`src/rtl/count_game_core.sv`:
```
// Round/score engine for the switch-count game: draws a target count each round,
// times the player's submission and tracks hits, rounds and the pass verdict.
module count_game_core #(
  parameter int unsigned SW_W       = 7,
  parameter int unsigned ROUNDS     = 3,
  parameter int unsigned TIME_LIMIT = 50_000_000,
  parameter int unsigned RESULT_CYC = 25_000_000,
  parameter int unsigned PASS_SCORE = 2,
  localparam int unsigned TW  = $clog2(SW_W + 1),
  localparam int unsigned CW  = $clog2(TIME_LIMIT + 1),
  localparam int unsigned RW  = $clog2(ROUNDS + 1),
  localparam int unsigned RCW = $clog2(RESULT_CYC + 1)
) (
  input  logic            clk,
  input  logic            rst,
  input  logic            start,
  input  logic [SW_W-1:0] sw,
  output logic [TW-1:0]   target,
  output logic [CW-1:0]   time_left,
  output logic [RW-1:0]   round_idx,
  output logic [RW-1:0]   score,
  output logic            hit,
  output logic            miss,
  output logic            beep,
  output logic            done,
  output logic            pass,
  output logic [2:0]      state
);

  typedef enum logic [2:0] {
    StIdle   = 3'd0,
    StArm    = 3'd1,
    StPlay   = 3'd2,
    StResult = 3'd3,
    StDone   = 3'd4
  } state_e;

  state_e           state_q, state_d;
  logic [TW-1:0]    target_q, target_d;
  logic [CW-1:0]    time_left_q, time_left_d;
  logic [RW-1:0]    round_q, round_d;
  logic [RW-1:0]    score_q, score_d;
  logic             hit_q, hit_d;
  logic             miss_q, miss_d;
  logic             beep_q, beep_d;
  logic             done_q, done_d;
  logic             pass_q, pass_d;
  logic [RCW-1:0]   res_cnt_q, res_cnt_d;
  logic             start_q;
  logic [15:0]      lfsr_q;

  logic             sedge;
  logic [TW-1:0]    pop_cnt;
  logic             ok;
  logic [TW-1:0]    lfsr_lo;
  logic [TW-1:0]    lfsr_tgt;
  logic             tl_last;
  logic             res_last;
  logic [RW-1:0]    round_inc;

  assign sedge    = start & ~start_q;
  assign ok       = (pop_cnt == target_q);
  assign lfsr_lo  = lfsr_q[TW-1:0];
  assign lfsr_tgt = (lfsr_lo > TW'(SW_W)) ? TW'(SW_W) : lfsr_lo;
  assign tl_last  = (time_left_q == CW'(1));
  assign res_last = (res_cnt_q == RCW'(RESULT_CYC - 1));
  // Saturating so a finished game can never wrap round_idx back to zero.
  assign round_inc = (round_q == RW'(ROUNDS)) ? round_q : round_q + RW'(1);

  always_comb begin
    pop_cnt = '0;
    for (int unsigned i = 0; i < SW_W; i++) begin
      pop_cnt = pop_cnt + TW'(sw[i]);
    end
  end

  // State register and all registered outputs.
  always_ff @(posedge clk) begin
    if (rst) begin
      state_q     <= StIdle;
      target_q    <= '0;
      time_left_q <= '0;
      round_q     <= '0;
      score_q     <= '0;
      hit_q       <= 1'b0;
      miss_q      <= 1'b0;
      beep_q      <= 1'b0;
      done_q      <= 1'b0;
      pass_q      <= 1'b0;
      res_cnt_q   <= '0;
      start_q     <= 1'b0;
      lfsr_q      <= 16'hACE1;
    end else begin
      state_q     <= state_d;
      target_q    <= target_d;
      time_left_q <= time_left_d;
      round_q     <= round_d;
      score_q     <= score_d;
      hit_q       <= hit_d;
      miss_q      <= miss_d;
      beep_q      <= beep_d;
      done_q      <= done_d;
      pass_q      <= pass_d;
      res_cnt_q   <= res_cnt_d;
      start_q     <= start;
      lfsr_q      <= {lfsr_q[14:0], lfsr_q[15] ^ lfsr_q[13] ^ lfsr_q[12] ^ lfsr_q[10]};
    end
  end

  always_comb begin
    state_d = state_q;
    case (state_q)
      StIdle:   if (sedge) state_d = StArm;
      StArm:    state_d = StPlay;
      StPlay:   if (sedge || tl_last) state_d = StResult;
      StResult: begin
        if (res_last) state_d = (round_inc == RW'(ROUNDS)) ? StDone : StArm;
      end
      StDone:   if (sedge) state_d = StArm;
      default:  state_d = StIdle;
    endcase
  end

  always_comb begin
    target_d    = target_q;
    time_left_d = time_left_q;
    round_d     = round_q;
    score_d     = score_q;
    hit_d       = 1'b0;
    miss_d      = 1'b0;
    beep_d      = beep_q;
    done_d      = done_q;
    pass_d      = pass_q;
    res_cnt_d   = res_cnt_q;
    case (state_q)
      StIdle: begin
        if (sedge) begin
          score_d = '0;
          round_d = '0;
        end
      end
      StArm: begin
        target_d    = lfsr_tgt;
        time_left_d = CW'(TIME_LIMIT);
      end
      StPlay: begin
        // A press on the last PLAY cycle still counts as a submission.
        if (sedge) begin
          hit_d     = ok;
          miss_d    = ~ok;
          beep_d    = ok;
          res_cnt_d = '0;
          if (ok && (score_q != RW'(ROUNDS))) score_d = score_q + RW'(1);
        end else if (tl_last) begin
          miss_d    = 1'b1;
          beep_d    = 1'b0;
          res_cnt_d = '0;
        end else begin
          time_left_d = time_left_q - CW'(1);
        end
      end
      StResult: begin
        if (res_last) begin
          beep_d  = 1'b0;
          round_d = round_inc;
          if (round_inc == RW'(ROUNDS)) begin
            done_d = 1'b1;
            pass_d = (score_q >= RW'(PASS_SCORE));
          end
        end else begin
          res_cnt_d = res_cnt_q + RCW'(1);
        end
      end
      StDone: begin
        if (sedge) begin
          score_d = '0;
          round_d = '0;
          done_d  = 1'b0;
          pass_d  = 1'b0;
        end
      end
      default: ;
    endcase
  end

  assign target    = target_q;
  assign time_left = time_left_q;
  assign round_idx = round_q;
  assign score     = score_q;
  assign hit       = hit_q;
  assign miss      = miss_q;
  assign beep      = beep_q;
  assign done      = done_q;
  assign pass      = pass_q;
  assign state     = state_q;

endmodule

```
`config.mk`:
```
export PLATFORM = ihp-sg13g2
export DESIGN_NAME = count_game_core
export DESIGN_NICKNAME = d
export VERILOG_FILES = /design/src/rtl/count_game_core.sv
export SDC_FILE = /design/constraint.sdc
export NUM_CORES = 1
export LEC_CHECK = 0
export BUFFER_PORTS_ARGS = -buffer_cell sg13g2_buf_2
export CAP_MARGIN = 15
export CORE_MARGIN = 25
export CORE_UTILIZATION = 40
export DETAILED_ROUTE_END_ITERATION = 10
export SKIP_LAST_GASP = 1
export SLEW_MARGIN = 40
export SYNTH_ARGS = -nofsm -noshare
export SYNTH_HDL_FRONTEND = slang
export SYNTH_SLANG_ARGS = --single-unit
```
`constraint.sdc`:
```
create_clock -name clk -period 2 [get_ports clk]
set_input_delay 0.1 -clock clk [delete_from_list [all_inputs] [get_ports clk]]
set_output_delay 0.1 -clock clk [all_outputs]
set_load 0.1 [all_outputs]
```
## Word-level counts from Yosys, hierarchy flattened

Cells that the tools add are included.

- $add $sub $neg: 10
- $mul: 0
- Divide/modulo/power cells: 0
- Order comparisons: 1
- Equality and inequality tests: 21
- Shift-type cells: 0
- Multiplexer cells: 32
- Bitwise logic cells: 8
- Reduce and logical (&&, ||, !) cells: 18

Operator list:

| operator | count |
|---|---|
| 2-to-1 mux 25 bit | 3 |
| 2-to-1 mux 26 bit | 2 |
| case mux 26 bit (2 select lines) | 1 |
| case mux 25 bit (2 select lines) | 1 |
| equality test 26 x 1 -> 1 bit (second input constant) | 1 |
| subtractor 26 x 1 -> 26 bit (second input constant) | 1 |
| adder 25 x 1 -> 25 bit (second input constant) | 1 |
| equality test 25 bit (second input constant) | 1 |
| != test 2 bit (second input constant) | 10 |
| AND reduction 3 bit | 5 |
| adder 3 x 1 -> 3 bit | 4 |
| 2-to-1 mux 3 bit | 4 |
| case mux 3 bit (4 select lines) | 1 |
| 2-to-1 mux 1 bit | 10 |
| 2-to-1 mux 2 bit | 5 |
| nonzero test 2 bit | 5 |
| case mux 2 bit (2 select lines) | 2 |
| AND reduction 4 bit | 2 |
| equality test 3 x 2 -> 1 bit (second input constant) | 2 |
| case mux 1 bit (2 select lines) | 3 |
| adder 2 x 1 -> 2 bit (second input constant) | 2 |
| equality test 2 bit (second input constant) | 2 |
| inverter 1 bit | 4 |
| OR reduction 2 bit | 2 |
| 14 further kinds | 16 |

- Bits in registers: 83
- Bits in latches: 0
- Memory bits (writable): 0
- ROM bits: 0
- Word-level logic and storage cells: 103
- Memories kept: 0

## Logic depth before layout (Yosys ltp)

Gate-level depths: netlist of the first run.

- Depth after elaboration: 11
- Gate-level depth with buffers: 10
- Gate-level depth less buffers: 7

## Worst setup path after synthesis of the first run

OpenSTA, ideal clock, no wires.

- Kind: flip-flop to flip-flop
- From: register time_left_q[12] (netlist: time_left[12])
- To: register res_cnt_q[21]
- Library setup time: 0.126 ns
- Arrival time: 1.664 ns
- Data required time: 1.874 ns
- Path slack: 0.210 ns
- Stages on the path, launching flop included: 11
- Cells stage by stage: dfrbpq_1 or4_1 or4_1 nor4_2 o21ai_1 buf_2 and2_1 buf_8 buf_8 o21ai_1 a21oi_1

- Cells in the longest elaborated chain, start to end: 3

RTL lines:

| what | RTL line | RTL |
|---|---|---|
| start, declared | 40 | `logic [CW-1:0] time_left_q, time_left_d;` |
| start signal, assigned | 96 | `time_left_q <= time_left_d;` |
| equality test 26 x 1 -> 1 bit | 65 | `assign tl_last = (time_left_q == CW'(1));` |
| != test 3 bit (no line) | - |  |
| AND reduction 3 bit (no line) | - |  |
| end signal, assigned | 104 | `res_cnt_q <= res_cnt_d;` |
| end, declared | 48 | `logic [RCW-1:0] res_cnt_q, res_cnt_d;` |

No other way between the ends.
A chain may end at the register's enable or synchronous reset.

## Worst setup path after layout of the first run

- From: register time_left_q[8] (netlist: time_left[8])
- To: register res_cnt_q[15]

Same word-level chain as after synthesis.

==> reports/metrics.csv, run 1 <==
metric;value;unit
commonest cells after routing, fill and taps aside;dfrbpq_1, tiehi, buf_2;
cell area after layout;9880;µm²
type of the setup path with the least slack;flip-flop to flip-flop;
Syn. warnings;1;
number of placement rows;37;
Achievable Freq;0.587;GHz
leak pwr;665;nW
area share of the largest cell type after synthesis;50.5;%
synthesized netlist cell count;486;
RSZ-0062 raised after global routing;false;
number of buffers inserted during clock tree synthesis;17;
clock tree from TritonCTS;done;
core region area;19700;µm²
fin cells;647;
Overall Power;5.04;mW
global placer's final weighted congestion;0.503;
flops & latches, synth;83;
clock transition at the registers of the reported paths;0.03;ns
vias after detailed routing;3676;
simple-gate share of the synthesized area;25.8;%
H-tree Lvls;4;
first-pass GRT wire length;24100;µm
clock insertion delay at the later pin of the skew report;0.30;ns
Min Hold Slack;0.00842;ns
share of the core filled with cells in the final layout;50.0;%
slack of the worst reg-to-reg path;0.30;ns
kind of start point of the critical path;flip-flop;
Die Y;192;µm
remaining routing DRC violations;0;
synthesized cell area;8050;µm²
layout net count;646;
initial DRC count;174;
register area share after synthesis;50.5;%
number of max-fanout violations in the final report;1;
min Tclk post-route;1.70;ns
via count of the first global-routing pass;3812;
Layout Skew;0.00472;ns
starting density of the core;40.8;%
placed cells;616;
Die W;192;µm
Crit. End Element;flip-flop;
worst ir drop on vdd;6.71;mV
cell type contributing the most total cell area after synthesis;dfrbpq_1;
share of layout cells above drive strength 1;11.1;%
final routed wire length divided by cell count;22.9;µm
Tot GR Track Use;5.71;%
violations in the final reports;max-fanout violations;
Avg Vias per Cell;5.68;
clock tree root driver cell;buf_8;
Taps Inserted;0;
Cell Area, Placed;9040;µm²
global route overflow;0;
average cell area after synthesis;16.6;µm²
xor/xnor cell area share of the yosys netlist;6.85;%
max-capacitance violation count;0;
Clock Path Buffers;2;
largest cells by area after synthesis;dfrbpq_1, a21oi_1, nor2_1, xnor2_1, nand2_1;
hold violation total from the final report;0;
data required time at the worst endpoint;2.17;ns
dominant combinational cell family by area after synthesis;simple AND/OR/NAND/NOR gates;
data arrival time of the worst path;1.87;ns
count of cells resized by post-cts repair;0;
multiplexer area fraction after synthesis;2.25;%
number of port buffers;50;
fraction of the mapped netlist area in compound gates;9.91;%
worst-path maximum fanout;7;
number of distinct library cells after synthesis;33;
TritonRoute pass-1 iters;4;
aggregate routed wire length;14800;µm
Antenna Violating Nets Remaining;0;
total clock sinks;83;
number of antenna cells inserted;0;
final setup slack of the worst path;0.297;ns
Area Overhead vs Synth;22.7;%
count of pins on the block boundary;51;
HPWL after DPL;11600;µm
largest net degree at the start of global routing;17;
Worst Max-Slew Pin Slew;0.313;ns
number of setup violations in the final report;0;
number of pins with negative max-slew slack in the final report;0;
slew margin rel.;87.5;%
Post-Place Setup Slack;0.316;ns
die footprint;36800;µm²
period utilization;85.1;%
hold crit path type;input pin to flip-flop;
initial antenna violation count;0;
run status;finished with violations;
pwr dens;511;nW/µm²
setup tns final;0;ns
[critical path, cell delays in order (launching register included)]
cell,delay [ns]
dfrbpq_1,0.21
nor4_1,0.23
nand4_1,0.24
nor4_2,0.22
o21ai_1,0.13
and2_1,0.17
buf_1,0.15
or3_1,0.16
a21oi_1,0.08
[layer usage]
metal	wire length (µm)	part of all wire, %	track usage, %	vias to the layer above
Metal1	-	-	-	1960
Metal2	8110	55	14.6	1647
Metal3	6390	43	8.83	69
Metal4	327	2.2	0.0854	0
Metal5	0	0	0	-
[flip-flops by register name, summed over array words and instances, names as in the netlist, 2 cells and up]
register,cells
round_idx,2
target,3
res_cnt_q,25
score,2
state,3
lfsr_q,16
time_left,26
[kinds of logic after synthesis]
family          Yosys count
compound gates           83
xor+xnor                 38
buf+inv                  50
flops                    83
mux                      10
other cells               1
simple gates            221
[timing repair]
action	CTS	global route
hold buffers	1	0
setup buffers	0	0
hold endpoints to repair	1	0
[synth_stat cells]
cell type and number:
buf_2 3, inv_1 21, nor2_1 46, mux2_1 10, nand4_1 15, nand3_1 16
buf_4 1, nor4_2 3, buf_1 23, or3_1 9, nor3_2 1, and3_1 4
nor4_1 7, a21oi_1 45, xnor2_1 23, dfrbpq_1 83, or4_1 4, and2_1 15
a221oi_1 3, a21o_1 4, nand3b_1 6, nand2b_2 1, and4_1 7, buf_8 2
a22oi_1 8, nor3_1 10, nor2b_1 15, or2_1 11, tiehi 1, xor2_1 15
o21ai_1 23, nand2b_1 15, nand2_1 36
[power breakdown]
part / switching, mW / internal [mW]
combinational: 0.596 / 0.238
sequential: 0.0659 / 2.38
clock: 0.544 / 1.22
[final cells by class]
class	instances	area [µm²]
clock buffer	17	749
clock inverter	13	70.8
fill	1150	9860
inverter	21	114
multi-input combinational	352	3610
sequential	83	4070
tie	83	602
timing repair buffer	78	666
[worst paths after layout]
check	startpoint	endpoint	depth (start not counted)
max	time_left[8]$_SDFFE_PP0P_	res_cnt_q[15]$_SDFFE_PP0P_	8
min	rst	done$_SDFFE_PP0P_	2
max reg2reg	time_left[8]$_SDFFE_PP0P_	res_cnt_q[15]$_SDFFE_PP0P_	8
min reg2reg	lfsr_q[8]$_SDFF_PP0_	lfsr_q[9]$_SDFF_PP0_	1
Power figures use the tool's default switching activity.
==> run 2, diff against run 1 <==
Settings changed: PLACE_DENSITY set to 0.68.
==> run 2 against run 1 <==
- the run still ends with max-fanout violations unresolved
- highest routed layer unchanged
- clock skew down 0.0013 ns
- cell area about the same
- critical path depth unchanged
- fmax down 2.6%
- critical path type unchanged
- first-iteration DRC count up 36%
==> reports/metrics.csv, run 2 (synthesis results as in run 1) <==
metric;value;unit
DR WL Metal4;296;µm
number of placement rows;37;
initial antenna violation count;0;
fin cells;646;
first-pass GRT wire length;23600;µm
Avg Vias per Cell;5.60;
kind of start point of the critical path;flip-flop;
number of max-fanout violations in the final report;1;
clock transition at the registers of the reported paths;0.03;ns
Crit. End Element;flip-flop;
global placer's final weighted congestion;0.499;
starting density of the core;40.8;%
startpoint of the most critical setup path;time_left[7]$_SDFFE_PP0P_;
cell area after layout;9880;µm²
HPWL after DPL;11800;µm
number of pins with negative max-slew slack in the final report;0;
count of pins on the block boundary;51;
pwr dens;510;nW/µm²
via count of the first global-routing pass;3622;
Taps Inserted;0;
data arrival time of the worst path;1.92;ns
violations in the final reports;max-fanout violations;
total clock sinks;83;
core region area;19700;µm²
global route overflow;0;
clock insertion delay at the later pin of the skew report;0.29;ns
reg-to-reg startpoint;time_left[7]$_SDFFE_PP0P_;
count of cells resized by post-cts repair;0;
Worst Max-Slew Pin Slew;0.336;ns
type of the setup path with the least slack;flip-flop to flip-flop;
share of layout cells above drive strength 1;11.3;%
Layout Skew;0.00341;ns
vias after detailed routing;3619;
slack of the worst reg-to-reg path;0.25;ns
TritonRoute pass-1 iters;4;
worst-path maximum fanout;8;
number of setup violations in the final report;0;
hold violation total from the final report;0;
data required time at the worst endpoint;2.17;ns
period utilization;87.4;%
number of port buffers;50;
final routed wire length divided by cell count;23.0;µm
min Tclk post-route;1.75;ns
largest net degree at the start of global routing;17;
Antenna Violating Nets Remaining;0;
layout net count;645;
Metal2 layer wirelength in the final routing;8390;µm
routed length on Metal3;6160;µm
share of the core filled with cells in the final layout;50.1;%
run status;finished with violations;
H-tree Lvls;4;
Die W;192;µm
Min Hold Slack;0.258;ns
aggregate routed wire length;14800;µm
max-capacitance violation count;0;
Cell Area, Placed;9030;µm²
number of antenna cells inserted;0;
remaining routing DRC violations;0;
worst reg2reg path depth;8;
leak pwr;658;nW
die footprint;36800;µm²
initial DRC count;237;
Achievable Freq;0.572;GHz
worst ir drop on vdd;4.04;mV
Tot GR Track Use;5.62;%
RSZ-0062 raised after global routing;false;
setup tns final;0;ns
clock tree from TritonCTS;done;
# Post-CTS Setup Buffers;0;
commonest cells after routing, fill and taps aside;dfrbpq_1, tiehi, buf_2;
Area Overhead vs Synth;22.7;%
flip-flop count of the largest register after layout;26;
clock tree root driver cell;buf_8;
placed cells;614;
Clock Path Buffers;2;
Die Y;192;µm
end of the worst register-to-register path;res_cnt_q[3]$_SDFFE_PP0P_;
number of buffers inserted during clock tree synthesis;17;
slew margin rel.;86.6;%
hold crit path type;flip-flop to flip-flop;
CP Capture Point;res_cnt_q[3]$_SDFFE_PP0P_;
run 2: changes by cell type in the layout (fill, tap and decap cells not counted):
cell | before | now
buf_1 | 27 | 24
dlygate4sd3_1 | 1 | 2
buf_2 | 50 | 51
run 2: per-stage QoR:
step	power, mW	worst slack, ns
after floorplan	3.12	0.210
after global placement	3.28	0.390
after detailed placement	3.30	0.284
after CTS	5.08	0.265
after global routing	5.21	0.0875
final	5.04	0.252
run 2: worst min path at each step:
| stage | startpoint | endpoint | slack, ns | depth (start not counted) |
|---|---|---|---|---|
| after CTS | lfsr_q[3]$_SDFF_PP0_ | lfsr_q[4]$_SDFF_PP0_ | 0.26 | 1 |
| after detailed placement | lfsr_q[3]$_SDFF_PP0_ | lfsr_q[4]$_SDFF_PP0_ | 0.25 | 1 |
| final | lfsr_q[3]$_SDFF_PP0_ | lfsr_q[4]$_SDFF_PP0_ | 0.26 | 1 |
| after floorplan | start | start_q$_SDFF_PP0_ | 0.19 | 1 |
| after global routing | lfsr_q[3]$_SDFF_PP0_ | lfsr_q[4]$_SDFF_PP0_ | 0.26 | 1 |
| after global placement | lfsr_q[3]$_SDFF_PP0_ | lfsr_q[4]$_SDFF_PP0_ | 0.25 | 1 |
run 2: critical path: stages, from the launching register on:
cell	delay (ns)
dfrbpq_1	0.21
nor4_1	0.22
nand4_1	0.26
nor4_2	0.21
o21ai_1	0.12
buf_1	0.17
nand2b_1	0.18
buf_1	0.20
nor2_1	0.07
run 2: area by class of cell:
type,count,area [µm²]
fillers,1174,9860
flip-flops and latches,83,4070
multi-input cells,352,3610
clock buffers,17,749
repair buffers,77,670
tie cells,83,602
inverters,21,114
clock inverters,13,70.8
run 2: what timing repair did:
item,CTS,global route
hold buffers,2,0
endpoints found under the hold margin,3,0
setup endpoints to repair,0,0
run 2: power by group:
group / switching [mW] / internal, mW
clock: 0.543 / 1.21
combinational: 0.594 / 0.238
sequential: 0.0645 / 2.38
run 2: metal layers:
layer / global-route usage, % / part of all wire [%]
Metal5: 0 / 0
Metal4: 0 / 2.0
Metal3: 8.28 / 41
Metal2: 15.0 / 57
==> run 3, diff against run 2 <==
Settings changed: BUFFER_PORTS_ARGS -buffer_cell sg13g2_buf_2 to unset, DONT_BUFFER_PORTS set to 1, PLACE_DENSITY 0.68 to 0.65.
==> run 3 against run 2 <==
- the flow still finishes with violations (max-fanout violations)
- sequential share of layout area is 0.79 points higher
- final cell count down 2.2%
- fmax rose by 3.2%
- core utilization is 0.94 points lower
- count of clock-buffer cells in the layout did not move
- sequential power about the same
- worst hold slack worse by 0.23 ns
- flip-flop and latch count did not move
- cell area fell by 1.9%
==> reports/metrics.csv, run 3 (synthesis results as in run 1) <==
metric;value;unit
commonest cells after routing, fill and taps aside;dfrbpq_1, tiehi, buf_1;
first-pass GRT wire length;22900;µm
worst ir drop on vdd;7.46;mV
Antenna Violating Nets Remaining;0;
leak pwr;671;nW
Hold Path Depth;2;
Area Overhead vs Synth;20.4;%
Slowest Stage Delay on Critical Path;0.27;ns
cell area after layout;9690;µm²
H-tree Lvls;4;
cell chain of the critical path;and4_1 -> nand4_1 -> nor4_2 -> nand2b_2 -> and2_1 -> buf_1 -> o21ai_1 -> a21oi_1;
Worst Max-Slew Pin Slew;0.557;ns
hold violation total from the final report;0;
Die Y;192;µm
violations in the final reports;max-fanout violations;
clock tree from TritonCTS;done;
Achievable Freq;0.591;GHz
max-capacitance violation count;0;
initial DRC count;219;
kind of start point of the critical path;flip-flop;
final routed wire length divided by cell count;23.7;µm
pwr dens;517;nW/µm²
number of placement rows;37;
number of port buffers;0;
reg-to-reg startpoint;res_cnt_q[12]$_SDFFE_PP0P_;
TritonRoute pass-1 iters;4;
run status;finished with violations;
initial antenna violation count;0;
global placer's final weighted congestion;0.500;
slack of the worst reg-to-reg path;0.31;ns
global route overflow;0;
clock transition at the registers of the reported paths;0.03;ns
count of pins on the block boundary;51;
remaining routing DRC violations;0;
largest net degree at the start of global routing;47;
data arrival time of the worst path;1.85;ns
min Tclk post-route;1.69;ns
number of setup violations in the final report;0;
CTS hold repair buffers;3;
Cell Area, Placed;8770;µm²
type of the setup path with the least slack;flip-flop to flip-flop;
number of antenna cells inserted;0;
end of the worst register-to-register path;res_cnt_q[5]$_SDFFE_PP0P_;
hold crit path type;input pin to flip-flop;
HPWL after DPL;11200;µm
period utilization;84.7;%
vias after detailed routing;3622;
slew margin rel.;77.8;%
worst reg2reg path depth;8;
core region area;19700;µm²
Layout Skew;0.00414;ns
start point of the worst hold path;rst;
setup tns final;0;ns
Crit. End Element;flip-flop;
Avg Vias per Cell;5.73;
number of pins with negative max-slew slack in the final report;0;
RSZ-0062 raised after global routing;false;
Clock Path Buffers;2;
share of layout cells above drive strength 1;3.48;%
Die W;192;µm
clock insertion delay at the later pin of the skew report;0.30;ns
count of filler cells inserted in the layout;1163;
starting density of the core;40.8;%
Worst path slowest cell;nand4_1;
count of cells resized by post-cts repair;0;
total clock sinks;83;
die footprint;36800;µm²
# Post-CTS Setup Buffers;0;
worst-path maximum fanout;7;
flip-flop count of the largest register after layout;26;
hold worst-path end;res_cnt_q[6]$_SDFFE_PP0P_;
via count of the first global-routing pass;3566;
aggregate routed wire length;15000;µm
clock tree root driver cell;buf_8;
Taps Inserted;0;
number of buffers inserted during clock tree synthesis;17;
number of max-fanout violations in the final report;1;
layout net count;631;
data required time at the worst endpoint;2.16;ns
Tot GR Track Use;5.51;%
run 3: cell count changes in the layout (fill, tap and decap cells not counted), sizes merged:
cell and delta:
dlygate4sd3 +1, buf -15
run 3: metal layers:
layer / track usage (%) / vias up / wire (µm)
Metal1: - / 1930 / -
Metal2: 13.8 / 1627 / 8030
Metal5: 0 / - / 0
Metal4: 0.256 / 0 / 414
Metal3: 8.58 / 65 / 6570
run 3: area by class of cell:
| cell class | count | area [µm²] | share of cell area [%] |
|---|---|---|---|
| inverter | 21 | 114 | 1.18 |
| multi-input combinational | 352 | 3610 | 37.2 |
| timing repair buffer | 63 | 484 | 5.00 |
| tie | 83 | 602 | 6.21 |
| clock inverter | 13 | 70.8 | 0.730 |
| clock buffer | 17 | 749 | 7.73 |
| sequential | 83 | 4070 | 41.9 |
run 3: worst max-delay path, delay by kind of cell, from the launching register on:
| kind | cells | cell delay, ns |
|---|---|---|
| flops | 1 | 0.22 |
| simple gates | 5 | 0.97 |
| buf+inv | 1 | 0.18 |
| compound gates | 2 | 0.18 |
run 3: metrics by stage:
| stage | cells | util [%] | hold WS (ns) | power (mW) | setup WS, ns |
|---|---|---|---|---|---|
| 2_1_floorplan | 568 | - | 0.190 | 3.12 | 0.210 |
| 3_3_place_gp | 591 | 44.4 | 0.174 | 3.24 | 0.394 |
| 3_5_place_dp | 591 | 44.4 | 0.175 | 3.25 | 0.348 |
| 4_1_cts | 624 | 48.8 | 0.0229 | 5.05 | 0.307 |
| 5_1_grt | 632 | 49.1 | 0.0387 | 5.19 | 0.167 |
| 6_report | 632 | 49.1 | 0.0301 | 5.02 | 0.307 |
run 3: worst max-delay path by stage:
stage	from	endpoint	slack, ns	cells after the start
2_1_floorplan	time_left[12]$_SDFFE_PP0P_	res_cnt_q[21]$_SDFFE_PP0P_	0.21	10
3_3_place_gp	res_cnt_q[12]$_SDFFE_PP0P_	res_cnt_q[5]$_SDFFE_PP0P_	0.39	8
3_5_place_dp	res_cnt_q[12]$_SDFFE_PP0P_	res_cnt_q[5]$_SDFFE_PP0P_	0.35	8
4_1_cts	res_cnt_q[12]$_SDFFE_PP0P_	res_cnt_q[21]$_SDFFE_PP0P_	0.31	8
5_1_grt	res_cnt_q[12]$_SDFFE_PP0P_	res_cnt_q[5]$_SDFFE_PP0P_	0.17	8
6_report	res_cnt_q[12]$_SDFFE_PP0P_	res_cnt_q[5]$_SDFFE_PP0P_	0.31	8
run 3: report_power, final:
part / total (mW) / internal, mW / switching (mW)
Sequential: 2.44 / 2.38 / 0.0537
Clock: 1.76 / 1.22 / 0.545
Combinational: 0.819 / 0.217 / 0.602
Total: 5.02 / 3.81 / 1.20
